This run uses the IHP SG13G2 PDK with a modified .lib file. The gates' delay, capacitance and power values were changed, so the results differ from those of the original IHP SG13G2. The other PDK files (.lef, .gds, wire RC) are unchanged.

**src/rtl/axi_manager_bridge_if.sv**
```systemverilog
// -----------------------------------------------------------------------------
// axi_manager_bridge_if
// Single-beat AXI4 bus bundle between the cpuif-to-AXI manager bridge and the
// fabric.
//   master : AW/W/AR payload and valids, B/R readies (driven by the bridge)
//   slave  : AW/W/AR readies, B/R responses (driven by the fabric)
// Parameters: AddrWidth (address), UserWidth (AxUSER/xUSER), IdWidth (AxID/xID).
// Data width is fixed at 32 bits with 4 byte strobes.
// -----------------------------------------------------------------------------
interface axi_manager_bridge_if #(
    parameter int AddrWidth = 12,
    parameter int UserWidth = 32,
    parameter int IdWidth   = 2
);
    logic [AddrWidth-1:0] awaddr;
    logic [1:0]           awburst;
    logic [2:0]           awsize;
    logic [7:0]           awlen;
    logic [UserWidth-1:0] awuser;
    logic [IdWidth-1:0]   awid;
    logic                 awlock;
    logic                 awvalid;
    logic                 awready;

    logic [31:0]          wdata;
    logic [3:0]           wstrb;
    logic [UserWidth-1:0] wuser;
    logic                 wlast;
    logic                 wvalid;
    logic                 wready;

    logic [1:0]           bresp;
    logic [IdWidth-1:0]   bid;
    logic [UserWidth-1:0] buser;
    logic                 bvalid;
    logic                 bready;

    logic [AddrWidth-1:0] araddr;
    logic [1:0]           arburst;
    logic [2:0]           arsize;
    logic [7:0]           arlen;
    logic [UserWidth-1:0] aruser;
    logic [IdWidth-1:0]   arid;
    logic                 arlock;
    logic                 arvalid;
    logic                 arready;

    logic [31:0]          rdata;
    logic [1:0]           rresp;
    logic [IdWidth-1:0]   rid;
    logic [UserWidth-1:0] ruser;
    logic                 rlast;
    logic                 rvalid;
    logic                 rready;

    modport master (
        output awaddr, awburst, awsize, awlen, awuser, awid, awlock, awvalid,
        input  awready,
        output wdata, wstrb, wuser, wlast, wvalid,
        input  wready,
        input  bresp, bid, buser, bvalid,
        output bready,
        output araddr, arburst, arsize, arlen, aruser, arid, arlock, arvalid,
        input  arready,
        input  rdata, rresp, rid, ruser, rlast, rvalid,
        output rready
    );

    modport slave (
        input  awaddr, awburst, awsize, awlen, awuser, awid, awlock, awvalid,
        output awready,
        input  wdata, wstrb, wuser, wlast, wvalid,
        output wready,
        output bresp, bid, buser, bvalid,
        input  bready,
        input  araddr, arburst, arsize, arlen, aruser, arid, arlock, arvalid,
        output arready,
        output rdata, rresp, rid, ruser, rlast, rvalid,
        input  rready
    );
endinterface

```
**src/rtl/axi_manager_bridge.sv**
```systemverilog
// -----------------------------------------------------------------------------
// axi_manager_bridge
// Single-outstanding AXI4 manager: turns a cpuif request into one single-beat
// AXI4 read or write and returns a registered ack/err pulse.
// Ports:
//   clk_i, rst_i            clock, synchronous active-high reset
//   req_i, req_is_wr_i      request strobe, write select
//   addr_i                  byte address (must be word aligned)
//   wr_data_i, wr_biten_i   write data, bit enables (folded to byte strobes)
//   req_stall_o             request not accepted this cycle
//   rd_ack_o/rd_err_o/rd_data_o, wr_ack_o/wr_err_o   completion pulses
//   axi                     AXI4 manager side (axi_manager_bridge_if.master)
// Optional feature: define AXI_MGR_TIMEOUT_EN to enable the response watchdog
// (TimeoutCycles) and the DRAIN state that swallows late responses.
// -----------------------------------------------------------------------------
module axi_manager_bridge #(
    parameter int          AxiAddrWidth  = 12,
    parameter int          AxiUserWidth  = 32,
    parameter int          AxiIdWidth    = 2,
    parameter int unsigned TxnId         = 0,
    parameter int          TimeoutCycles = 256
) (
    input  logic                    clk_i,
    input  logic                    rst_i,
    input  logic                    req_i,
    input  logic                    req_is_wr_i,
    input  logic [AxiAddrWidth-1:0] addr_i,
    input  logic [31:0]             wr_data_i,
    input  logic [31:0]             wr_biten_i,
    output logic                    req_stall_o,
    output logic                    rd_ack_o,
    output logic                    rd_err_o,
    output logic [31:0]             rd_data_o,
    output logic                    wr_ack_o,
    output logic                    wr_err_o,
    axi_manager_bridge_if.master    axi
);
    localparam logic [2:0] IDLE         = 3'd0;
    localparam logic [2:0] WR_ADDR_DATA = 3'd1;
    localparam logic [2:0] WR_RESP      = 3'd2;
    localparam logic [2:0] RD_ADDR      = 3'd3;
    localparam logic [2:0] RD_DATA      = 3'd4;
`ifdef AXI_MGR_TIMEOUT_EN
    localparam logic [2:0] DRAIN        = 3'd5;
    localparam int         CntW         = $clog2(TimeoutCycles);
`endif
    localparam logic [AxiIdWidth-1:0] Id = AxiIdWidth'(TxnId);

    logic [2:0]              state_q, state_d;
    logic [AxiAddrWidth-1:0] addr_q, addr_d;
    logic [31:0]             wdata_q, wdata_d;
    logic [3:0]              wstrb_q, wstrb_d;
    logic                    awvalid_q, awvalid_d;
    logic                    wvalid_q, wvalid_d;
    logic                    arvalid_q, arvalid_d;
    logic                    wr_ack_q, wr_ack_d, wr_err_q, wr_err_d;
    logic                    rd_ack_q, rd_ack_d, rd_err_q, rd_err_d;
    logic [31:0]             rd_data_q, rd_data_d;
    logic                    bready_c, rready_c;
    logic                    rsp_err;
`ifdef AXI_MGR_TIMEOUT_EN
    logic [CntW-1:0]         cnt_q, cnt_d;
    logic                    timed_out_q, timed_out_d;
    logic                    is_wr_q, is_wr_d;
`endif

    always_comb begin
        state_d   = state_q;
        addr_d    = addr_q;
        wdata_d   = wdata_q;
        wstrb_d   = wstrb_q;
        awvalid_d = awvalid_q;
        wvalid_d  = wvalid_q;
        arvalid_d = arvalid_q;
        wr_ack_d  = 1'b0;
        wr_err_d  = 1'b0;
        rd_ack_d  = 1'b0;
        rd_err_d  = 1'b0;
        rd_data_d = '0;
        bready_c  = 1'b0;
        rready_c  = 1'b0;
        rsp_err   = 1'b0;
`ifdef AXI_MGR_TIMEOUT_EN
        cnt_d       = cnt_q;
        timed_out_d = timed_out_q;
        is_wr_d     = is_wr_q;
`endif
        case (state_q)
            IDLE: begin
                // An ack pulsing this cycle also stalls the requester.
                if (req_i && !wr_ack_q && !rd_ack_q) begin
                    if (addr_i[1:0] != 2'b00) begin
                        wr_ack_d = req_is_wr_i;
                        wr_err_d = req_is_wr_i;
                        rd_ack_d = ~req_is_wr_i;
                        rd_err_d = ~req_is_wr_i;
                    end else begin
                        addr_d  = addr_i;
                        wdata_d = wr_data_i;
                        wstrb_d = {|wr_biten_i[31:24], |wr_biten_i[23:16],
                                   |wr_biten_i[15:8],  |wr_biten_i[7:0]};
`ifdef AXI_MGR_TIMEOUT_EN
                        is_wr_d     = req_is_wr_i;
                        timed_out_d = 1'b0;
`endif
                        if (req_is_wr_i) begin
                            awvalid_d = 1'b1;
                            wvalid_d  = 1'b1;
                            state_d   = WR_ADDR_DATA;
                        end else begin
                            arvalid_d = 1'b1;
                            state_d   = RD_ADDR;
                        end
                    end
                end
            end
            WR_ADDR_DATA: begin
                awvalid_d = awvalid_q & ~axi.awready;
                wvalid_d  = wvalid_q & ~axi.wready;
                if (!awvalid_d && !wvalid_d) begin
`ifdef AXI_MGR_TIMEOUT_EN
                    state_d = timed_out_q ? DRAIN : WR_RESP;
`else
                    state_d = WR_RESP;
`endif
                end
            end
            WR_RESP: begin
                bready_c = 1'b1;
                if (axi.bvalid) begin
                    state_d  = IDLE;
                    wr_ack_d = 1'b1;
                    wr_err_d = axi.bresp[1] | (axi.bid != Id);
                end
            end
            RD_ADDR: begin
                if (axi.arready) begin
                    arvalid_d = 1'b0;
`ifdef AXI_MGR_TIMEOUT_EN
                    state_d = timed_out_q ? DRAIN : RD_DATA;
`else
                    state_d = RD_DATA;
`endif
                end
            end
            RD_DATA: begin
                rready_c = 1'b1;
                if (axi.rvalid) begin
                    rsp_err   = axi.rresp[1] | ~axi.rlast | (axi.rid != Id);
                    state_d   = IDLE;
                    rd_ack_d  = 1'b1;
                    rd_err_d  = rsp_err;
                    rd_data_d = rsp_err ? '0 : axi.rdata;
                end
            end
`ifdef AXI_MGR_TIMEOUT_EN
            DRAIN: begin
                // Requester already got its error ack; swallow the late response.
                bready_c = is_wr_q;
                rready_c = ~is_wr_q;
                if (is_wr_q ? axi.bvalid : axi.rvalid) state_d = IDLE;
            end
`endif
            default: state_d = IDLE;
        endcase
`ifdef AXI_MGR_TIMEOUT_EN
        // Counter restarts on every state change and freezes once it fired.
        if (state_d != state_q) begin
            cnt_d = '0;
        end else if (state_q != IDLE && state_q != DRAIN && !timed_out_q) begin
            if (cnt_q == CntW'(TimeoutCycles - 1)) begin
                timed_out_d = 1'b1;
                wr_ack_d    = is_wr_q;
                wr_err_d    = is_wr_q;
                rd_ack_d    = ~is_wr_q;
                rd_err_d    = ~is_wr_q;
                if (state_q == WR_RESP || state_q == RD_DATA) state_d = DRAIN;
            end else begin
                cnt_d = cnt_q + 1'b1;
            end
        end
`endif
    end

    always_ff @(posedge clk_i) begin
        if (rst_i) begin
            state_q   <= IDLE;
            addr_q    <= '0;
            wdata_q   <= '0;
            wstrb_q   <= '0;
            awvalid_q <= 1'b0;
            wvalid_q  <= 1'b0;
            arvalid_q <= 1'b0;
            wr_ack_q  <= 1'b0;
            wr_err_q  <= 1'b0;
            rd_ack_q  <= 1'b0;
            rd_err_q  <= 1'b0;
            rd_data_q <= '0;
`ifdef AXI_MGR_TIMEOUT_EN
            cnt_q       <= '0;
            timed_out_q <= 1'b0;
            is_wr_q     <= 1'b0;
`endif
        end else begin
            state_q   <= state_d;
            addr_q    <= addr_d;
            wdata_q   <= wdata_d;
            wstrb_q   <= wstrb_d;
            awvalid_q <= awvalid_d;
            wvalid_q  <= wvalid_d;
            arvalid_q <= arvalid_d;
            wr_ack_q  <= wr_ack_d;
            wr_err_q  <= wr_err_d;
            rd_ack_q  <= rd_ack_d;
            rd_err_q  <= rd_err_d;
            rd_data_q <= rd_data_d;
`ifdef AXI_MGR_TIMEOUT_EN
            cnt_q       <= cnt_d;
            timed_out_q <= timed_out_d;
            is_wr_q     <= is_wr_d;
`endif
        end
    end

    assign req_stall_o = (state_q != IDLE) | wr_ack_q | rd_ack_q;
    assign wr_ack_o    = wr_ack_q;
    assign wr_err_o    = wr_err_q;
    assign rd_ack_o    = rd_ack_q;
    assign rd_err_o    = rd_err_q;
    assign rd_data_o   = rd_data_q;

    assign axi.awaddr  = addr_q;
    assign axi.awburst = 2'b01;
    assign axi.awsize  = 3'b010;
    assign axi.awlen   = 8'd0;
    assign axi.awuser  = '0;
    assign axi.awid    = Id;
    assign axi.awlock  = 1'b0;
    assign axi.awvalid = awvalid_q;
    assign axi.wdata   = wdata_q;
    assign axi.wstrb   = wstrb_q;
    assign axi.wuser   = '0;
    assign axi.wlast   = 1'b1;
    assign axi.wvalid  = wvalid_q;
    assign axi.bready  = bready_c;
    assign axi.araddr  = addr_q;
    assign axi.arburst = 2'b01;
    assign axi.arsize  = 3'b010;
    assign axi.arlen   = 8'd0;
    assign axi.aruser  = '0;
    assign axi.arid    = Id;
    assign axi.arlock  = 1'b0;
    assign axi.arvalid = arvalid_q;
    assign axi.rready  = rready_c;

    // Response user fields carry nothing this bridge consumes.
    logic unused_sig;
    assign unused_sig = ^{axi.buser, axi.ruser, 32'(TimeoutCycles)};
endmodule

```
**src/flat_wrapper.sv**
```systemverilog
// flat-port wrapper written by rule: the top's interface ports become plain ports
module axi_manager_bridge_flat 
#(
    parameter int          AxiAddrWidth  = 12,
    parameter int          AxiUserWidth  = 32,
    parameter int          AxiIdWidth    = 2,
    parameter int unsigned TxnId         = 0,
    parameter int          TimeoutCycles = 256
)
  (clk_i, rst_i, req_i, req_is_wr_i, addr_i, wr_data_i, wr_biten_i, req_stall_o, rd_ack_o, rd_err_o, rd_data_o, wr_ack_o, wr_err_o, axi_awaddr, axi_awburst, axi_awsize, axi_awlen, axi_awuser, axi_awid, axi_awlock, axi_awvalid, axi_awready, axi_wdata, axi_wstrb, axi_wuser, axi_wlast, axi_wvalid, axi_wready, axi_bresp, axi_bid, axi_buser, axi_bvalid, axi_bready, axi_araddr, axi_arburst, axi_arsize, axi_arlen, axi_aruser, axi_arid, axi_arlock, axi_arvalid, axi_arready, axi_rdata, axi_rresp, axi_rid, axi_ruser, axi_rlast, axi_rvalid, axi_rready);
  axi_manager_bridge_if #(.AddrWidth(12), .UserWidth(32), .IdWidth(2)) axi_i ();
  input  logic clk_i;
  input  logic rst_i;
  input  logic req_i;
  input  logic req_is_wr_i;
  input  logic [AxiAddrWidth-1:0] addr_i;
  input  logic [31:0] wr_data_i;
  input  logic [31:0] wr_biten_i;
  output logic req_stall_o;
  output logic rd_ack_o;
  output logic rd_err_o;
  output logic [31:0] rd_data_o;
  output logic wr_ack_o;
  output logic wr_err_o;
  output wire logic [$bits(axi_i.awaddr)-1:0] axi_awaddr;
  output wire logic [$bits(axi_i.awburst)-1:0] axi_awburst;
  output wire logic [$bits(axi_i.awsize)-1:0] axi_awsize;
  output wire logic [$bits(axi_i.awlen)-1:0] axi_awlen;
  output wire logic [$bits(axi_i.awuser)-1:0] axi_awuser;
  output wire logic [$bits(axi_i.awid)-1:0] axi_awid;
  output wire logic [$bits(axi_i.awlock)-1:0] axi_awlock;
  output wire logic [$bits(axi_i.awvalid)-1:0] axi_awvalid;
  input wire logic [$bits(axi_i.awready)-1:0] axi_awready;
  output wire logic [$bits(axi_i.wdata)-1:0] axi_wdata;
  output wire logic [$bits(axi_i.wstrb)-1:0] axi_wstrb;
  output wire logic [$bits(axi_i.wuser)-1:0] axi_wuser;
  output wire logic [$bits(axi_i.wlast)-1:0] axi_wlast;
  output wire logic [$bits(axi_i.wvalid)-1:0] axi_wvalid;
  input wire logic [$bits(axi_i.wready)-1:0] axi_wready;
  input wire logic [$bits(axi_i.bresp)-1:0] axi_bresp;
  input wire logic [$bits(axi_i.bid)-1:0] axi_bid;
  input wire logic [$bits(axi_i.buser)-1:0] axi_buser;
  input wire logic [$bits(axi_i.bvalid)-1:0] axi_bvalid;
  output wire logic [$bits(axi_i.bready)-1:0] axi_bready;
  output wire logic [$bits(axi_i.araddr)-1:0] axi_araddr;
  output wire logic [$bits(axi_i.arburst)-1:0] axi_arburst;
  output wire logic [$bits(axi_i.arsize)-1:0] axi_arsize;
  output wire logic [$bits(axi_i.arlen)-1:0] axi_arlen;
  output wire logic [$bits(axi_i.aruser)-1:0] axi_aruser;
  output wire logic [$bits(axi_i.arid)-1:0] axi_arid;
  output wire logic [$bits(axi_i.arlock)-1:0] axi_arlock;
  output wire logic [$bits(axi_i.arvalid)-1:0] axi_arvalid;
  input wire logic [$bits(axi_i.arready)-1:0] axi_arready;
  input wire logic [$bits(axi_i.rdata)-1:0] axi_rdata;
  input wire logic [$bits(axi_i.rresp)-1:0] axi_rresp;
  input wire logic [$bits(axi_i.rid)-1:0] axi_rid;
  input wire logic [$bits(axi_i.ruser)-1:0] axi_ruser;
  input wire logic [$bits(axi_i.rlast)-1:0] axi_rlast;
  input wire logic [$bits(axi_i.rvalid)-1:0] axi_rvalid;
  output wire logic [$bits(axi_i.rready)-1:0] axi_rready;
  assign axi_awaddr = axi_i.awaddr;
  assign axi_awburst = axi_i.awburst;
  assign axi_awsize = axi_i.awsize;
  assign axi_awlen = axi_i.awlen;
  assign axi_awuser = axi_i.awuser;
  assign axi_awid = axi_i.awid;
  assign axi_awlock = axi_i.awlock;
  assign axi_awvalid = axi_i.awvalid;
  assign axi_i.awready = axi_awready;
  assign axi_wdata = axi_i.wdata;
  assign axi_wstrb = axi_i.wstrb;
  assign axi_wuser = axi_i.wuser;
  assign axi_wlast = axi_i.wlast;
  assign axi_wvalid = axi_i.wvalid;
  assign axi_i.wready = axi_wready;
  assign axi_i.bresp = axi_bresp;
  assign axi_i.bid = axi_bid;
  assign axi_i.buser = axi_buser;
  assign axi_i.bvalid = axi_bvalid;
  assign axi_bready = axi_i.bready;
  assign axi_araddr = axi_i.araddr;
  assign axi_arburst = axi_i.arburst;
  assign axi_arsize = axi_i.arsize;
  assign axi_arlen = axi_i.arlen;
  assign axi_aruser = axi_i.aruser;
  assign axi_arid = axi_i.arid;
  assign axi_arlock = axi_i.arlock;
  assign axi_arvalid = axi_i.arvalid;
  assign axi_i.arready = axi_arready;
  assign axi_i.rdata = axi_rdata;
  assign axi_i.rresp = axi_rresp;
  assign axi_i.rid = axi_rid;
  assign axi_i.ruser = axi_ruser;
  assign axi_i.rlast = axi_rlast;
  assign axi_i.rvalid = axi_rvalid;
  assign axi_rready = axi_i.rready;
  axi_manager_bridge #(.AxiAddrWidth(AxiAddrWidth), .AxiUserWidth(AxiUserWidth), .AxiIdWidth(AxiIdWidth), .TxnId(TxnId), .TimeoutCycles(TimeoutCycles)) u_core (.clk_i(clk_i), .rst_i(rst_i), .req_i(req_i), .req_is_wr_i(req_is_wr_i), .addr_i(addr_i), .wr_data_i(wr_data_i), .wr_biten_i(wr_biten_i), .req_stall_o(req_stall_o), .rd_ack_o(rd_ack_o), .rd_err_o(rd_err_o), .rd_data_o(rd_data_o), .wr_ack_o(wr_ack_o), .wr_err_o(wr_err_o), .axi(axi_i));
endmodule
```
**config.mk**
```make
export PLATFORM = ihp-sg13g2
export DESIGN_NAME = axi_manager_bridge_flat
export DESIGN_NICKNAME = d
export VERILOG_FILES = /design/src/rtl/axi_manager_bridge_if.sv /design/src/rtl/axi_manager_bridge.sv /design/src/flat_wrapper.sv
export SDC_FILE = /design/constraint.sdc
export NUM_CORES = 1
export LEC_CHECK = 0
export BUFFER_PORTS_ARGS = -buffer_cell sg13g2_buf_4
export CORE_MARGIN = 17
export CORE_UTILIZATION = 44
export DETAILED_ROUTE_END_ITERATION = 8
export GPL_TIMING_DRIVEN = 0
export HOLD_SLACK_MARGIN = 0.12
export LIB_FILES = /design/modified/sg13g2_stdcell_typ_1p20V_25C.lib
export PLACE_DENSITY = 0.95
export SLEW_MARGIN = 0
export SYNTH_ARGS = -nofsm -noshare
export SYNTH_HDL_FRONTEND = slang
export SYNTH_SLANG_ARGS = --single-unit
```
**constraint.sdc**
```tcl
create_clock -name clk_i -period 1.7 [get_ports clk_i]
set_clock_uncertainty 0.05 [all_clocks]
set_input_delay 0.17 -clock clk_i [delete_from_list [all_inputs] [get_ports clk_i]]
set_output_delay 0.17 -clock clk_i [all_outputs]
set_load 0.02 [all_outputs]
```
**ihp-sg13g2_excerpts/config.mk**
```make
# From ihp-sg13g2/config.mk (excerpt)
# A value set with ?= is a default, which the design's own settings replace.
export DONT_USE_CELLS += \
sg13g2_lgcp_1 \
sg13g2_sighold \
sg13g2_slgcp_1 \
sg13g2_dfrbp_2
export IO_PLACER_V ?= Metal2
export IO_PLACER_H ?= Metal3
export CORE_MARGIN ?= 17.5
export PLACE_DENSITY ?= 0.65
export MIN_ROUTING_LAYER    ?= Metal2
export MAX_ROUTING_LAYER    ?= Metal5
```
**ihp-sg13g2_excerpts/tech.lef**
```lef
# From ihp-sg13g2/lef/sg13g2_tech.lef (excerpt)
LAYER Metal1
  TYPE ROUTING ;
  DIRECTION HORIZONTAL ;
  PITCH 0.42 ;
  WIDTH 0.16 ;
END Metal1
LAYER Metal2
  TYPE ROUTING ;
  DIRECTION VERTICAL ;
  PITCH 0.48 ;
  WIDTH 0.20 ;
END Metal2
LAYER Metal3
  TYPE ROUTING ;
  DIRECTION HORIZONTAL ;
  PITCH 0.42 ;
  WIDTH 0.20 ;
END Metal3
LAYER Metal4
  TYPE ROUTING ;
  DIRECTION VERTICAL ;
  PITCH 0.48 ;
  WIDTH 0.20 ;
END Metal4
LAYER Metal5
  TYPE ROUTING ;
  DIRECTION HORIZONTAL ;
  PITCH 0.42 ;
  WIDTH 0.20 ;
END Metal5
# From ihp-sg13g2/lef/sg13g2_stdcell.lef (excerpt)
SITE CoreSite
  CLASS CORE ;
  SIZE 0.48 BY 3.78 ;
END CoreSite
```
**ihp-sg13g2_excerpts/setRC.tcl**
```tcl
# From ihp-sg13g2/setRC.tcl (excerpt)
# Resistance in kohm and capacitance in pF, per um of wire. Final timing uses extracted values instead.
set_layer_rc -layer Metal2 -resistance 2.53519E-03 -capacitance 1.69121E-04
set_layer_rc -layer Metal3 -resistance 1.54329E-03 -capacitance 1.82832E-04
set_layer_rc -layer Metal4 -resistance 6.31424E-04 -capacitance 1.66454E-04
set_layer_rc -layer Metal5 -resistance 6.84051E-04 -capacitance 8.57431E-05
set_wire_rc -signal -resistance 2.07259E-03 -capacitance 1.73072E-04
set_wire_rc -clock -resistance 2.48603E-03 -capacitance 1.44812E-04
```
**ihp-sg13g2_excerpts/modified/cells.lib**
```liberty
/* Modified .lib (not the original IHP SG13G2 values) */
/* Excerpt of the modified library that the flow read. It holds, for a selection of cell families,
   the type with the most instances after synthesis of the first run. Some cells of the worst setup
   path after layout of the first run are included. Delay tables are given for some arcs of that
   path, cut to the rows and columns near its slews and loads. Further tables are examples, with
   their first few index points only. Other cells, attributes and tables are omitted. */
/* /design/modified/sg13g2_stdcell_typ_1p20V_25C.lib (modified) */
library (sg13g2_stdcell_typ_1p20V_25C) {
  delay_model : table_lookup;
  capacitive_load_unit (1,pf);
  leakage_power_unit : "1pW";
  time_unit : "1ns";
  voltage_unit : "1V";
  nom_voltage : 1.2;
  power_lut_template (POWER_7x7ds1) {
    variable_1 : input_transition_time;
    variable_2 : total_output_net_capacitance;
  }
  lu_table_template (TIMING_DELAY_7x7ds1) {
    variable_1 : input_net_transition;
    variable_2 : total_output_net_capacitance;
  }
  power_lut_template (passive_POWER_7x1ds1) {
    variable_1 : input_transition_time;
  }
  cell (sg13g2_a21oi_1) {
    area : 9.072;
    cell_leakage_power : 109.898;
    pin (Y) {
      direction : "output";
      function : "!((A1*A2)+B1)";
      max_capacitance : 0.3;
      timing () {
        related_pin : "A2";
        timing_sense : negative_unate;
        timing_type : combinational;
        cell_fall (TIMING_DELAY_7x7ds1) {
          index_1 ("0.0186, 0.0966, 0.174");
          index_2 ("0.001, 0.0234");
          values ( \
            "0.0292967, 0.0926228", \
            "0.0485919, 0.117641", \
            "0.0612755, 0.139308" \
          );
        }
      }
    }
    pin (A1) {
      direction : "input";
      capacitance : 0.0020796;
    }
    pin (A2) {
      direction : "input";
      capacitance : 0.00210415;
    }
    pin (B1) {
      direction : "input";
      capacitance : 0.00198602;
    }
  }
  cell (sg13g2_and2_1) {
    area : 9.072;
    cell_leakage_power : 163.756;
    pin (X) {
      direction : "output";
      function : "(A*B)";
      max_capacitance : 0.3;
      timing () {
        related_pin : "A";
        timing_sense : positive_unate;
        timing_type : combinational;
        cell_rise (TIMING_DELAY_7x7ds1) {
          index_1 ("0.0186, 0.0966");
          index_2 ("0.001, 0.0234");
          values ( \
            "0.0424304, 0.0864525", \
            "0.0630318, 0.107677" \
          );
        }
      }
    }
    pin (A) {
      direction : "input";
      capacitance : 0.00183064;
    }
    pin (B) {
      direction : "input";
      capacitance : 0.00182601;
    }
  }
  cell (sg13g2_buf_1) {
    area : 7.2576;
    cell_leakage_power : 97.079;
    pin (X) {
      direction : "output";
      function : "A";
      max_capacitance : 0.3;
      internal_power () {
        related_pin : "A";
        rise_power (POWER_7x7ds1) {
          index_1 ("0.0186, 0.0966");
          index_2 ("0.001, 0.0234, 0.039");
          values ( \
            "0.00662873, 0.00710433, 0.00709211", \
            "0.00631394, 0.00670377, 0.00679286" \
          );
        }
      }
    }
    pin (A) {
      direction : "input";
      capacitance : 0.00158437;
    }
  }
  cell (sg13g2_buf_4) {
    area : 14.5152;
    pin (X) {
      direction : "output";
      function : "A";
      max_capacitance : 1.2;
      timing () {
        related_pin : "A";
        timing_sense : positive_unate;
        timing_type : combinational;
        cell_fall (TIMING_DELAY_7x7ds1) {
          index_1 ("0.0186, 0.0966");
          index_2 ("0.001, 0.0936");
          values ( \
            "0.0418379, 0.0848528", \
            "0.0668962, 0.110587" \
          );
        }
      }
    }
    pin (A) {
      direction : "input";
      capacitance : 0.00259151;
    }
  }
  cell (sg13g2_dfrbpq_1) {
    area : 48.9888;
    cell_leakage_power : 428.833;
    pin (Q) {
      direction : "output";
      function : "IQ";
      max_capacitance : 0.3;
      timing () {
        related_pin : "CLK";
        timing_sense : non_unate;
        timing_type : rising_edge;
        cell_fall (TIMING_DELAY_7x7ds1) {
          index_1 ("0.0186, 0.0966, 0.174");
          index_2 ("0.001, 0.0234, 0.039");
          values ( \
            "0.0941138, 0.127562, 0.148676", \
            "0.117055, 0.15058, 0.171778", \
            "0.132478, 0.165985, 0.18716" \
          );
        }
      }
    }
    pin (CLK) {
      direction : "input";
      capacitance : 0.00249271;
      internal_power () {
        rise_power (passive_POWER_7x1ds1) {
          index_1 ("0.0186, 0.0966, 0.174");
          values ( \
            "0.0132562, 0.0127926, 0.0128243" \
          );
        }
      }
    }
    pin (D) {
      direction : "input";
      capacitance : 0.00127766;
    }
    pin (RESET_B) {
      direction : "input";
      capacitance : 0.00457799;
    }
    ff (IQ,IQN) {
      clear : "RESET_B'";
      clocked_on : "CLK";
      next_state : "D";
    }
  }
  cell (sg13g2_inv_1) {
    area : 5.4432;
    cell_leakage_power : 66.7834;
    pin (Y) {
      direction : "output";
      function : "!(A)";
      max_capacitance : 0.3;
      timing () {
        related_pin : "A";
        timing_sense : negative_unate;
        timing_type : combinational;
        cell_rise (TIMING_DELAY_7x7ds1) {
          index_1 ("0.0186, 0.0966");
          index_2 ("0.001, 0.0234");
          values ( \
            "0.0137783, 0.0568809", \
            "0.0266884, 0.0853439" \
          );
        }
      }
    }
    pin (A) {
      direction : "input";
      capacitance : 0.00278143;
    }
  }
  cell (sg13g2_mux2_1) {
    area : 18.144;
    cell_leakage_power : 162.584;
    pin (X) {
      direction : "output";
      function : "(!S*A0)+(S*A1)";
      max_capacitance : 0.3;
      timing () {
        related_pin : "A0";
        timing_sense : positive_unate;
        timing_type : combinational;
        cell_rise (TIMING_DELAY_7x7ds1) {
          index_1 ("0.0186, 0.0966");
          index_2 ("0.001, 0.0234, 0.039");
          values ( \
            "0.0762072, 0.144328, 0.187146", \
            "0.110464, 0.178905, 0.221816" \
          );
        }
      }
    }
    pin (A0) {
      direction : "input";
      capacitance : 0.00194638;
    }
    pin (A1) {
      direction : "input";
      capacitance : 0.00201923;
    }
    pin (S) {
      direction : "input";
      capacitance : 0.00353522;
    }
  }
  cell (sg13g2_nand2_1) {
    area : 7.2576;
    cell_leakage_power : 55.247;
    pin (Y) {
      direction : "output";
      function : "!(A*B)";
      max_capacitance : 0.3;
      internal_power () {
        related_pin : "B";
        rise_power (POWER_7x7ds1) {
          index_1 ("0.0186, 0.0966");
          index_2 ("0.001, 0.0234, 0.039");
          values ( \
            "0.00149616, 0.00160932, 0.00159039", \
            "0.00137915, 0.00150491, 0.00150889" \
          );
        }
      }
    }
    pin (A) {
      direction : "input";
      capacitance : 0.00207787;
    }
    pin (B) {
      direction : "input";
      capacitance : 0.00214425;
    }
  }
  cell (sg13g2_nand4_1) {
    area : 10.8864;
    pin (Y) {
      direction : "output";
      function : "!(A*B*C*D)";
      max_capacitance : 0.3;
      timing () {
        related_pin : "B";
        timing_sense : negative_unate;
        timing_type : combinational;
        cell_fall (TIMING_DELAY_7x7ds1) {
          index_1 ("0.0966, 0.174, 0.3294");
          index_2 ("0.001, 0.0234");
          values ( \
            "0.0835099, 0.241853", \
            "0.099361, 0.267972", \
            "0.122264, 0.315472" \
          );
        }
      }
    }
    pin (A) {
      direction : "input";
      capacitance : 0.00206714;
    }
    pin (B) {
      direction : "input";
      capacitance : 0.00216744;
    }
    pin (C) {
      direction : "input";
      capacitance : 0.00218093;
    }
    pin (D) {
      direction : "input";
      capacitance : 0.00215952;
    }
  }
  cell (sg13g2_nor3_2) {
    area : 16.3296;
    pin (Y) {
      direction : "output";
      function : "!(A+B+C)";
      max_capacitance : 0.6;
      timing () {
        related_pin : "C";
        timing_sense : negative_unate;
        timing_type : combinational;
        cell_rise (TIMING_DELAY_7x7ds1) {
          index_1 ("0.0966, 0.174");
          index_2 ("0.001, 0.0468");
          values ( \
            "0.0639652, 0.260212", \
            "0.0770878, 0.288372" \
          );
        }
      }
    }
    pin (A) {
      direction : "input";
      capacitance : 0.00541411;
    }
    pin (B) {
      direction : "input";
      capacitance : 0.00540669;
    }
    pin (C) {
      direction : "input";
      capacitance : 0.00523754;
    }
  }
  cell (sg13g2_nor4_1) {
    area : 10.8864;
    cell_leakage_power : 71.8285;
    pin (Y) {
      direction : "output";
      function : "!(A+B+C+D)";
      max_capacitance : 0.3;
    }
    pin (A) {
      direction : "input";
      capacitance : 0.00280754;
    }
    pin (B) {
      direction : "input";
      capacitance : 0.00282282;
    }
    pin (C) {
      direction : "input";
      capacitance : 0.00279399;
    }
    pin (D) {
      direction : "input";
      capacitance : 0.00266263;
    }
  }
  cell (sg13g2_o21ai_1) {
    area : 9.072;
    cell_leakage_power : 132.972;
    pin (Y) {
      direction : "output";
      function : "!((A1+A2)*B1)";
      max_capacitance : 0.3;
      timing () {
        related_pin : "A1";
        timing_sense : negative_unate;
        timing_type : combinational;
        cell_rise (TIMING_DELAY_7x7ds1) {
          index_1 ("0.0186, 0.0966");
          index_2 ("0.001, 0.0234, 0.039");
          values ( \
            "0.0701836, 0.234808, 0.347533", \
            "0.100116, 0.268834, 0.381856" \
          );
        }
      }
    }
    pin (A1) {
      direction : "input";
      capacitance : 0.00276467;
    }
    pin (A2) {
      direction : "input";
      capacitance : 0.00273929;
    }
    pin (B1) {
      direction : "input";
      capacitance : 0.0026319;
    }
  }
  cell (sg13g2_or2_1) {
    area : 9.072;
    cell_leakage_power : 137.874;
    pin (X) {
      direction : "output";
      function : "(A+B)";
      max_capacitance : 0.3;
      timing () {
        related_pin : "A";
        timing_sense : positive_unate;
        timing_type : combinational;
        cell_rise (TIMING_DELAY_7x7ds1) {
          index_1 ("0.0186, 0.0966, 0.174");
          index_2 ("0.001, 0.0234, 0.039");
          values ( \
            "0.0383294, 0.0831919, 0.112726", \
            "0.0636007, 0.108819, 0.13839", \
            "0.079898, 0.125708, 0.15525" \
          );
        }
      }
    }
    pin (A) {
      direction : "input";
      capacitance : 0.00234531;
    }
    pin (B) {
      direction : "input";
      capacitance : 0.00218226;
    }
  }
  cell (sg13g2_tiehi) {
    area : 7.2576;
    cell_leakage_power : 49.3562;
    pin (L_HI) {
      direction : "output";
      function : "1";
    }
  }
}
```
The following results are with the modified .lib, not the original.
Word level (Yosys, flattened, before mapping)
Cells that the tools add are included.
W data, S select, Z words.
- multiplexer cells: 32
- reduce and logical (&&, ||, !) cells: 23
- bitwise gates (word level): 14
- equality and inequality tests: 12
- operator list (operator ; number):
    $reduce_or A8 Y1 ; 4
    $mux W3 ; 6
    $mux W1 ; 17
    $pmux W3 S5 ; 1
    $pmux W1 S2 ; 7
    $ne A2 B2 Y1 const B ; 6
    $reduce_bool A2 Y1 ; 5
    $not A1 Y1 ; 7
    $eq A3 B2 Y1 const B ; 2
    $reduce_and A6 Y1 ; 1
    $or A1 B1 Y1 ; 5
    $reduce_and A5 Y1 ; 1
    $logic_not A1 Y1 ; 4
    $ne A2 B1 Y1 const B ; 2
    $reduce_and A4 Y1 ; 1
    $reduce_or A4 Y1 ; 1
    $eq A3 B1 Y1 const B ; 1
    $eq A3 B3 Y1 const B ; 1
    $logic_and A1 B1 Y1 ; 3
    $logic_not A3 Y1 ; 1
    $reduce_and A3 Y1 ; 1
    $reduce_bool A3 Y1 ; 1
    $and A1 B1 Y1 ; 2
    $mux W2 ; 1
- output and inout port bits: 231
- input bits: 190
- word-level logic and storage cells: 93
- register bits after elaboration: 90

Depth between registers and ports, before layout
Gate-level depths: netlist of the first run.
- depth in word-level cells: 6
- depth in mapped cells: 7
- gate-level depth less buffers: 4

Worst setup path before layout of the first run
No wires, ideal clock.
- path type: reg-to-reg
- from: register u_core.state_q[2]
- to: register u_core.rd_data_q[0] (netlist: u_core.rd_data_o[0])
- cell stages (with the launch flop): 7
- path buffers: 2
- arrival: 590 ps
- slack: 990 ps
- cell sequence: dfrbpq_1 inv_1 nor3_2 and4_1 buf_2 buf_8 and2_1
- word-level cells in the longest chain between the ends: 3
- ends and longest elaborated chain (element ; RTL line ; text):
    start: declaration ; axi_manager_bridge.sv:49 ; logic [2:0] state_q, state_d;
    start signal: assignment ; axi_manager_bridge.sv:205 ; state_q <= state_d;
    $eq A3 B3 Y1 ; - ;
    $not A1 Y1 (no line) ; - ;
    $reduce_or A4 Y1 (no line) ; - ;
    end signal: assignment ; axi_manager_bridge.sv:216 ; rd_data_q <= rd_data_d;
    end: declaration ; axi_manager_bridge.sv:58 ; logic [31:0] rd_data_q, rd_data_d;
Every way passes these cells.
A chain may end at the register's enable or synchronous reset.

Worst setup path in the final report of the first run
- from: register u_core.state_q[1]
- to: register u_core.addr_q[9] (netlist: u_core.axi.araddr[9])
- word-level cells in the longest chain between the ends: 2
- ends and longest elaborated chain (element ; RTL line ; text):
    $logic_not A3 Y1 ; axi_manager_bridge.sv:88 ; case (state_q)
    $reduce_and A3 Y1 (no line) ; - ;
    end signal: assignment ; axi_manager_bridge.sv:206 ; addr_q <= addr_d;
    end: declaration ; axi_manager_bridge.sv:50 ; logic [AxiAddrWidth-1:0] addr_q, addr_d;
Every way passes these cells.

The excerpt's cells in the synthesized netlist of the first run
- cells by type (cell type ; number ; area (sq um)):
    buf_1 ; 148 ; 1074.1
    dfrbpq_1 ; 90 ; 4409.0
    nand2_1 ; 89 ; 645.9
    a21oi_1 ; 50 ; 453.6
    and2_1 ; 38 ; 344.7
    nor4_1 ; 9 ; 98.0
    inv_1 ; 9 ; 49.0
    nor3_2 ; 6 ; 98.0
    nand4_1 ; 6 ; 65.3
    o21ai_1 ; 3 ; 27.2
    or2_1 ; 2 ; 18.1
    mux2_1 ; 1 ; 18.1
    buf_4 ; 1 ; 14.5
    tiehi ; 1 ; 7.3
    types not in the excerpt (15) ; 44 ; 635.0
    total ; 497 ; 7958.0

Cell delays on the worst setup path of the routed design of the first run
Extracted parasitics: loads include the wires, and delays are computed at the effective capacitance, not at the whole load.
- path type: reg-to-reg
- launch clock arrival: 0.1894 ns
- arcs (cell type ; pins ; edge in and out ; wire delay to the input (ns) ; input transition (ns) ; fanout ; output load (pF) ; arc delay (ns)):
    dfrbpq_1 ; CLK -> Q ; rise -> fall ; 0.0000 ; 0.0213 ; 1 ; 0.0077 ; 0.1049
    buf_4 ; A -> X ; fall -> fall ; 0.0001 ; 0.0200 ; 2 ; 0.0079 ; 0.0455
    buf_1 ; A -> X ; fall -> fall ; 0.0000 ; 0.0143 ; 8 ; 0.0508 ; 0.1109
    nor3_2 ; C -> Y ; fall -> rise ; 0.0013 ; 0.1083 ; 3 ; 0.0192 ; 0.1448
    nand4_1 ; B -> Y ; rise -> fall ; 0.0002 ; 0.1455 ; 1 ; 0.0082 ; 0.1468
    buf_1 ; A -> X ; fall -> fall ; 0.0001 ; 0.1144 ; 6 ; 0.0300 ; 0.1079
    buf_2 ; A -> X ; fall -> fall ; 0.0006 ; 0.0665 ; 3 ; 0.0162 ; 0.0696
    buf_1 ; A -> X ; fall -> fall ; 0.0002 ; 0.0253 ; 8 ; 0.0443 ; 0.1051
    nand2_1 ; B -> Y ; fall -> rise ; 0.0008 ; 0.0949 ; 1 ; 0.0058 ; 0.0595
    a21oi_1 ; A2 -> Y ; rise -> fall ; 0.0001 ; 0.0431 ; 1 ; 0.0127 ; 0.0693
- arrival: 1.1572 ns
- required time: 1.7616 ns
- slack: 0.6043 ns

The following results are with the modified .lib, not the original.
==> results of run 1 <==
-- per-layer routing --
| metal | vias to the layer above | GRT usage |
|---|---|---|
| Metal5 | - | 0.000250 |
| Metal4 | 2 | 0.0146 |
| Metal3 | 344 | 0.172 |
| Metal2 | 2507 | 0.426 |
| Metal1 | 2435 | - |
-- kinds of logic (layout without fill, tap and decap cells) --
family,after synthesis,count (layout),synth area share
other cells,2,219,0.00182
buf+inv,173,522,0.181
compound gates,55,55,0.0641
simple gates,176,176,0.197
flops,90,90,0.554
mux,1,1,0.00228
-- synthesized netlist by cell type (all sizes together) --
master and count:
nand3 1, a221oi 2, a21oi 50, nand2b 2, buf 164, and3 4, nor3 7, nor2b 3
and4 2, mux2 1, and2 38, dfrbpq 90, inv 9, nand4 6, nor2 11, nand2 89
tielo 1, or2 2, o21ai 3, tiehi 1, nor4 11
-- per-stage QoR --
| stage | power [W] | utilization |
|---|---|---|
| final | 0.00589 | 0.833 |
| after global routing | 0.00603 | 0.833 |
| after CTS | 0.00578 | 0.831 |
| after detailed placement | 0.00419 | 0.730 |
| after global placement | 0.00417 | 0.722 |
| after floorplan | 0.00389 | - |
-- power breakdown --
group | switching, W | total (W) | internal, W
sequential | 0.0000195 | 0.00355 | 0.00353
clock | 0.000538 | 0.00150 | 0.000964
combinational | 0.000388 | 0.000845 | 0.000456
total | 0.000946 | 0.00589 | 0.00495
-- cell type report --
class / count / share of cell area
clock buffers: 23 / 0.0325
inverters: 9 / 0.00332
tie cells: 219 / 0.108
plain buffers: 164 / 0.0943
flip-flops and latches: 90 / 0.299
repair buffers: 326 / 0.321
multi-input cells: 232 / 0.142
-- flip-flops by register name, indices dropped and copies added (netlist names), 3 cells and up --
| register | flops |
|---|---|
| u_core.state_q | 3 |
| u_core.axi.araddr | 12 |
| u_core.rd_data_o | 32 |
| u_core.axi.wdata | 32 |
| u_core.axi.wstrb | 4 |
-- worst paths after layout --
check,to,slack (ns),cells past startpoint
worst max register to register,u_core.axi.araddr[9],0.60,9
worst max-delay path,u_core.axi.araddr[9],0.60,9
worst min-delay path,u_core.axi.araddr[0],0.13,1
worst min register to register,u_core.axi.araddr[0],0.13,1
-- critical path, cell delays in order (launching register included) --
cell and delay [ns]:
dfrbpq_1 0.10, buf_4 0.05, buf_1 0.11, nor3_2 0.14
nand4_1 0.15, buf_1 0.11, buf_2 0.07, buf_1 0.11
nand2_1 0.06, a21oi_1 0.07
==> metrics.csv, run 1 <==
metric;value;unit
initial_core_util;0.449;
dp_slack;0.757;ns
cts_root_buf;buf_4;
setup_viol;0;
fillerInstances;535;
die-area;28400;µm²
min_period;1.10;ns
dr.pass1.iters;4;
drt_iter0_drc;456;
grt_start_max_net_pins;17;
crit_path_start;u_core.state_q[1];
drv_slew;0;
pin_count;421;
layout_common_cells;buf_4 (233), buf_1 (167), tielo (124);
critPathRequiredTime;1.76;ns
tightest_slew;0.189;ns
dp_hpwl;20700;µm
multi_input_area;2090;µm²
core;17700;µm²
highest-signal-layer;Metal5;
area_growth;85.4;%
p_leak;309;nW
wl_per_cell;30.3;µm
dieWidth;168;µm
r2r-start;u_core.state_q[1];
finalNonFillerCells;1063;
setup_ws;0.604;ns
path_class;flip-flop to flip-flop;
wl_metal2;18200;µm
grt_pass1_wl;43900;µm
ys_ff_latch;90;
cp.arrival;1.16;ns
route.metal3.wl;11100;µm
whs;0.128;ns
htree_levels;4;
die_h;168;µm
yosysTopAreaCell;dfrbpq_1;
hold_viol_final;0;
crit_fanout;8;
diodes;0;
drt_wl_total;32200;µm
numCtsBuffers;17;
clock-sinks;90;
postPlaceCellArea;12900;µm²
globalplace.congestion;0.604;
end_kind;flip-flop;
register_area;4410;µm²
grt_overflow;0;
drc_errors;0;
violations;fanout limit;
status;complete, but fails checks;
clk_pin_slew;0.02;ns
finalNetCount;1249;
post_cts_resized;0;
cts_tree;done;
min_from;u_core.axi.araddr[0];
yosys_warnings;1;
final.setup.tns;0;ns
clock_latency;0.19;ns
tap_cells;0;
post-route-period-util;0.645;
ys_top_cells_by_area;dfrbpq_1 (55%), buf_1 (13%), nand2_1 (8.1%), a21oi_1 (5.7%), and2_1 (4.3%);
synth.top_cell.area_share;0.554;
ant_nets;0;
via_count;5288;
post_drt_via_cell_ratio;4.97;
synthDistinctLibCells;29;
irDropWorstVdd;4.29;mV
final_common_cell;buf_4;
postCtsSetupBuffers;0;
startpoint_type;flip-flop;
power_density;399;nW/µm²
rows;35;
cts.path.max_buffers;2;
synth.avg_cell_area;16.0;µm²
maxCapViolations;0;
timing.fmax;913;MHz
drv_fanout;1;
grt_pass1_vias;5068;
metal4WireLength;2790;µm
final_cell_area;14800;µm²
antenna_found_initial;0;
synth_area;7960;µm²
cts_hold_buf;80;
synth-seq-area-share;0.554;
rsz0062_at_grt;no;
groute.usage.overall;0.145;
dp.cells;958;
synthCells;497;
drive_gt1_frac;0.263;
port_buffers;225;
slew-limit-headroom;0.925;
hold_class;flip-flop to flip-flop;
Power figures use the tool's default switching activity.
==> run 2: changes to the inputs <==
Settings changed: CORE_UTILIZATION 44 to 41, PLACE_DENSITY 0.95 to 0.94.
Clock period 1.7 ns to 1.1 ns, I/O delays scaled along.
The following results are with the modified .lib, not the original.
==> metrics.csv, run 2 (synthesis results as in run 1) <==
metric;value;unit;change
status;complete, but fails checks;;
violations;fanout limit;;
final.setup.tns;0;ns;unchanged
antenna_found_initial;0;;unchanged
post_drt_via_cell_ratio;4.78;;-4.0%
clk_pin_slew;0.02;ns;about the same
final_common_cell;buf_4;;
register_area;4410;µm²;unchanged
grt_pass1_wl;44600;µm;+1.5%
finalNetCount;1257;;+0.64%
drv_fanout;1;;unchanged
clock-sinks;90;;unchanged
fillerInstances;612;;+14%
hold_class;flip-flop to flip-flop;;
postPlaceCellArea;12900;µm²;unchanged
layout_common_cells;buf_4 (232), buf_1 (168), tielo (124);;
wl_metal2;17700;µm;-2.9%
startpoint_type;flip-flop;;
dp_hpwl;20400;µm;-1.4%
critical_path_buf_inv_count;4;;-1
wl_per_cell;28.6;µm;-5.5%
post-route-period-util;0.950;;+0.305
via_count;5115;;-3.3%
drive_gt1_frac;0.264;;+0.000834
pin_count;421;;unchanged
timing.fmax;957;MHz;+4.9%
end_kind;flip-flop;;
groute.usage.overall;0.136;;-0.00882
tightest_slew;0.211;ns;+0.0225 ns
slew-limit-headroom;0.916;;-0.00896
port_buffers;225;;unchanged
drt_wl_total;30600;µm;-4.8%
cts.path.max_buffers;2;;unchanged
rsz0062_at_grt;no;;
area_growth;91.3;%;
initial_core_util;0.422;;-0.0276
crit_fanout;8;;unchanged
multi_input_area;2100;µm²;+0.17%
clock_latency;0.16;ns;-0.03 ns
die-area;30000;µm²;+5.8%
grt_overflow;0;;unchanged
drt_iter0_drc;477;;+4.6%
cts_tree;done;;
final_cell_area;15200;µm²;+3.2%
critPathRequiredTime;1.14;ns;-0.62 ns
grt_start_max_net_pins;17;;unchanged
htree_levels;4;;unchanged
critical_path.max_stage_delay;0.24;ns;+0.09 ns
critical_path.cell_chain;buf_4 > buf_2 > inv_1 > nand4_1 > o21ai_1 > and2_1 > dlygate4sd3_1;;
diodes;0;;unchanged
hold_viol_final;0;;unchanged
dieWidth;173;µm;+2.9%
critPathTopFamily;buffers and inverters;;
path_class;flip-flop to flip-flop;;
power_density;685;nW/µm²;+71%
core;18900;µm²;+6.5%
ant_nets;0;;unchanged
p_leak;353;nW;+14%
dr.pass1.iters;5;;+1
drc_errors;0;;unchanged
maxCapViolations;0;;unchanged
tap_cells;0;;unchanged
cp.arrival;1.08;ns;-0.08 ns
grt_pass1_vias;5158;;+1.8%
irDropWorstVdd;17.2;mV;+300%
metal4WireLength;2220;µm;-21%
drv_slew;0;;unchanged
cts_root_buf;buf_8;;
min_period;1.04;ns;-0.0510 ns
numCtsBuffers;17;;unchanged
cp_slowest_cell;dlygate4sd3_1;;
globalplace.congestion;0.597;;-1.2%
rows;36;;+2.9%
die_h;173;µm;+2.9%
dp_slack;0.150;ns;-0.607 ns
route.metal3.wl;10700;µm;-3.9%
setup_viol;0;;unchanged
setup_ws;0.0553;ns;-0.549 ns
run 2: final timing paths:
kind	depth (start not counted)	start	end	slack [ns]
worst max-delay path	7	u_core.state_q[1]	u_core.rd_err_o	0.06
worst min-delay path	1	u_core.axi.araddr[1]	u_core.axi.araddr[1]	0.12
worst max register to register	7	u_core.state_q[1]	u_core.rd_err_o	0.06
worst min register to register	1	u_core.axi.araddr[1]	u_core.axi.araddr[1]	0.12
run 2: final cells by class:
| class | instances | share of cell area |
|---|---|---|
| repair buffers | 334 | 0.319 |
| clock buffers | 23 | 0.0549 |
| tie cells | 219 | 0.104 |
| flip-flops and latches | 90 | 0.290 |
| inverters | 9 | 0.00322 |
| plain buffers | 164 | 0.0914 |
| multi-input cells | 232 | 0.138 |
run 2: layer usage:
layer,GRT usage,share of wire,up-vias
Metal5,0,0,-
Metal4,0.0120,0.072,0
Metal3,0.164,0.35,260
Metal2,0.399,0.58,2399
Metal1,-,-,2456
run 2: timing repair:
action | CTS | global route
endpoints found under the setup margin | 0 | 18
setup buffers | 0 | 3
gates resized for setup | 0 | 2
hold endpoints to repair | 83 | 0
hold buffers | 88 | 0
run 2: power by group:
part	internal (W)	switching [W]
registers	0.00546	0.0000278
clock network	0.00273	0.000905
logic	0.000721	0.000579
run 2: per-stage QoR:
stage	total power [W]	util	hold WS (ns)	std cells
floorplan	0.00601	-	0.113	714
global route	0.0107	0.806	0.122	1071
finish	0.0104	0.806	0.124	1071
global placement	0.00644	0.678	0.117	939
CTS	0.0104	0.806	0.121	1069
detailed placement	0.00647	0.685	0.117	958
==> run 3: changes to the inputs <==
--- a/config.mk
+++ b/config.mk
@@ -6,12 +6,14 @@
 export NUM_CORES = 1
 export LEC_CHECK = 0
+export ABC_AREA = 1
 export BUFFER_PORTS_ARGS = -buffer_cell sg13g2_buf_4
+export CAP_MARGIN = 20
 export CORE_MARGIN = 17
-export CORE_UTILIZATION = 41
+export CORE_UTILIZATION = 40
 export DETAILED_ROUTE_END_ITERATION = 8
 export GPL_TIMING_DRIVEN = 0
 export HOLD_SLACK_MARGIN = 0.12
 export LIB_FILES = /design/modified/sg13g2_stdcell_typ_1p20V_25C.lib
-export PLACE_DENSITY = 0.94
+export PLACE_DENSITY = 0.93
 export SLEW_MARGIN = 0
 export SYNTH_ARGS = -nofsm -noshare
==> constraint.sdc (replaced) <==
create_clock -name clk_i -period 1.1 [get_ports clk_i]
set_clock_uncertainty 0.05 [all_clocks]
set_input_delay 0.22 -clock clk_i [delete_from_list [all_inputs] [get_ports clk_i]]
set_output_delay 0.22 -clock clk_i [all_outputs]
set_load 0.02 [all_outputs]
The following results are with the modified .lib, not the original.
==> metrics.csv, run 3 <==
metric;value;unit;change
min_period;1.01;ns;-0.0374 ns
critical_path.max_stage_delay;0.11;ns;-0.13 ns
critical_path.cell_chain;buf_4 > nor2_1 > nand3_1 > inv_1 > nand2_2 > buf_1 > buf_2 > buf_1 > buf_2 > buf_1 > a21oi_1;;
register_area;4410;µm²;unchanged
dp_hpwl;20800;µm;+1.9%
irDropWorstVdd;11.9;mV;-31%
ant_nets;0;;unchanged
post_drt_via_cell_ratio;4.32;;-9.5%
core;18900;µm²;unchanged
critical_path_buf_inv_count;7;;+3
initial_core_util;0.411;;-0.0106
power_density;749;nW/µm²;+9.4%
grt_start_max_net_pins;17;;unchanged
synth.top_cell.area_share;0.568;;+0.0143
multi_input_area;1780;µm²;-15%
postPlaceCellArea;12700;µm²;-1.5%
path_class;primary input to flip-flop;;
groute.usage.overall;0.115;;-0.0212
die-area;30000;µm²;about the same
violations;fanout limit;;
synthCells;510;;+2.6%
cp_slowest_cell;buf_1;;
cp_common_cell;buf_1;;
whs;0.118;ns;-0.00545 ns
critPathRequiredTime;1.13;ns;about the same
layout_common_cells;buf_4 (236), buf_1 (173), tielo (124);;
diodes;0;;unchanged
yosys_warnings;1;;unchanged
slew-limit-headroom;0.912;;-0.00385
drv_fanout;1;;unchanged
drt_wl_total;26400;µm;-14%
synth.avg_cell_area;15.2;µm²;-5.0%
tap_cells;0;;unchanged
antenna_found_initial;0;;unchanged
pin_count;421;;unchanged
dp_slack;-0.164;ns;-0.314 ns
tightest_slew;0.221;ns;+0.00964 ns
finalNetCount;1213;;-3.5%
drt_iter0_drc;258;;-46%
fillerInstances;804;;+31%
maxCapViolations;0;;unchanged
hold_class;flip-flop to flip-flop;;
timing.fmax;993;MHz;+3.7%
startpoint_type;primary input;;
hold_viol_final;0;;unchanged
globalplace.congestion;0.616;;+3.1%
synthDistinctLibCells;21;;-28%
drv_slew;0;;unchanged
grt_pass1_wl;37500;µm;-16%
synthTopCellsByCount;buf_1 (148), dfrbpq_1 (90), a21oi_1 (63);;
dr.pass1.iters;4;;-1
synth_ff_type;dfrbpq_1;;
ys_ff_latch;90;;unchanged
dieWidth;173;µm;about the same
clk_pin_slew;0.02;ns;about the same
clock_latency;0.15;ns;about the same
final_cell_area;14100;µm²;-7.7%
yosysTopAreaCell;dfrbpq_1;;
status;complete, but fails checks;;
cts_root_buf;buf_8;;
cts.path.max_buffers;2;;unchanged
drive_gt1_frac;0.261;;-0.00328
cts_tree;done;;
critPathTopFamily;buffers and inverters;;
htree_levels;4;;unchanged
grt_pass1_vias;4413;;-14%
ys_top_cells_by_area;dfrbpq_1 (57%), buf_1 (14%), a21oi_1 (7.4%), o21ai_1 (4.9%), inv_1 (4.1%);;
via_count;4437;;-13%
final_common_cell;buf_4;;
yosysMostFrequentCell;buf_1;;
setup_viol;0;;unchanged
die_h;173;µm;about the same
numCtsBuffers;17;;unchanged
end_kind;flip-flop;;
clock-sinks;90;;unchanged
area_growth;81.1;%;
p_leak;375;nW;+6.2%
cp.arrival;1.04;ns;-0.04 ns
crit_fanout;8;;unchanged
synth-seq-area-share;0.568;;+0.0143
wl_per_cell;25.7;µm;-10%
synth_area;7760;µm²;-2.5%
setup_ws;0.0928;ns;+0.0374 ns
rows;36;;unchanged
drc_errors;0;;unchanged
port_buffers;225;;unchanged
grt_overflow;0;;unchanged
post-route-period-util;0.916;;-0.0340
-- run 3: changes by cell type after synthesis, sizes merged, moves of 4 or more --
cell / before / now
nor2: 11 / 15
and2: 38 / 0
a21oi: 50 / 63
nand3: 1 / 8
inv: 9 / 58
nand2: 89 / 16
nor2b: 3 / 34
o21ai: 3 / 42
nor3: 7 / 3
nand4: 6 / 1
-- run 3: worst paths after layout --
kind / depth (start not counted) / startpoint / to / slack [ns]
min: 2 / u_core.axi.wdata[16] / u_core.axi.wdata[16] / 0.12
max: 11 / addr_i[0] / u_core.axi.wdata[30] / 0.09
min reg2reg: 2 / u_core.axi.wdata[16] / u_core.axi.wdata[16] / 0.12
max reg2reg: 10 / u_core.wr_ack_o / u_core.axi.wdata[30] / 0.11
-- run 3: metrics by stage --
stage / cells / TNS, ns / power (W) / utilization
floorplan: 727 / 0 / 0.00619 / -
global placement: 952 / 0 / 0.00672 / 0.667
detailed placement: 971 / -2.16 / 0.00677 / 0.675
CTS: 1015 / 0 / 0.0105 / 0.737
global route: 1027 / -0.0141 / 0.0108 / 0.744
finish: 1027 / 0 / 0.0105 / 0.744
-- run 3: where the power goes --
part | total [W] | switching, W | internal (W)
clock | 0.00363 | 0.000895 | 0.00273
combinational | 0.00131 | 0.000626 | 0.000688
sequential | 0.00558 | 0.0000405 | 0.00554
total | 0.0105 | 0.00156 | 0.00896
-- run 3: timing repair --
| action | 4_1_cts | 5_1_grt |
|---|---|---|
| endpoints found under the hold margin | 20 | 6 |
| pin swaps | 1 | 3 |
| hold buffers | 20 | 6 |
| setup buffers | 1 | 6 |
| gates resized for setup | 0 | 1 |
| setup endpoints to repair | 3 | 8 |
-- run 3: layout make-up --
cell class | instances | area share
Multi-Input combinational cell | 197 | 0.127
Sequential cell | 90 | 0.314
Tie cell | 219 | 0.113
Buffer | 163 | 0.0881
Timing Repair Buffer | 277 | 0.276
Clock buffer | 23 | 0.0595
Inverter | 58 | 0.0225
-- run 3: cell families after synthesis --
| group | share of synthesized area |
|---|---|
| flip-flops | 0.568 |
| AND/OR/NAND/NOR | 0.107 |
| buffers and inverters | 0.200 |
| other | 0.00187 |
| AO/OA/AOI/OAI | 0.123 |
-- run 3: layer usage --
metal | up-vias | GRT usage | wire length, µm
Metal1 | 2368 | - | -
Metal2 | 1962 | 0.307 | 14900
Metal3 | 107 | 0.167 | 10700
Metal4 | 0 | 0.00255 | 716
Metal5 | - | 0 | 0
-- run 3: worst reg2reg max path: stages, from the launching register on --
cell,delay (ns)
dfrbpq_1,0.10
nor2_1,0.09
nand3_1,0.09
inv_1,0.04
nand2_2,0.05
buf_1,0.08
buf_2,0.07
buf_1,0.10
buf_2,0.08
buf_1,0.11
a21oi_1,0.07
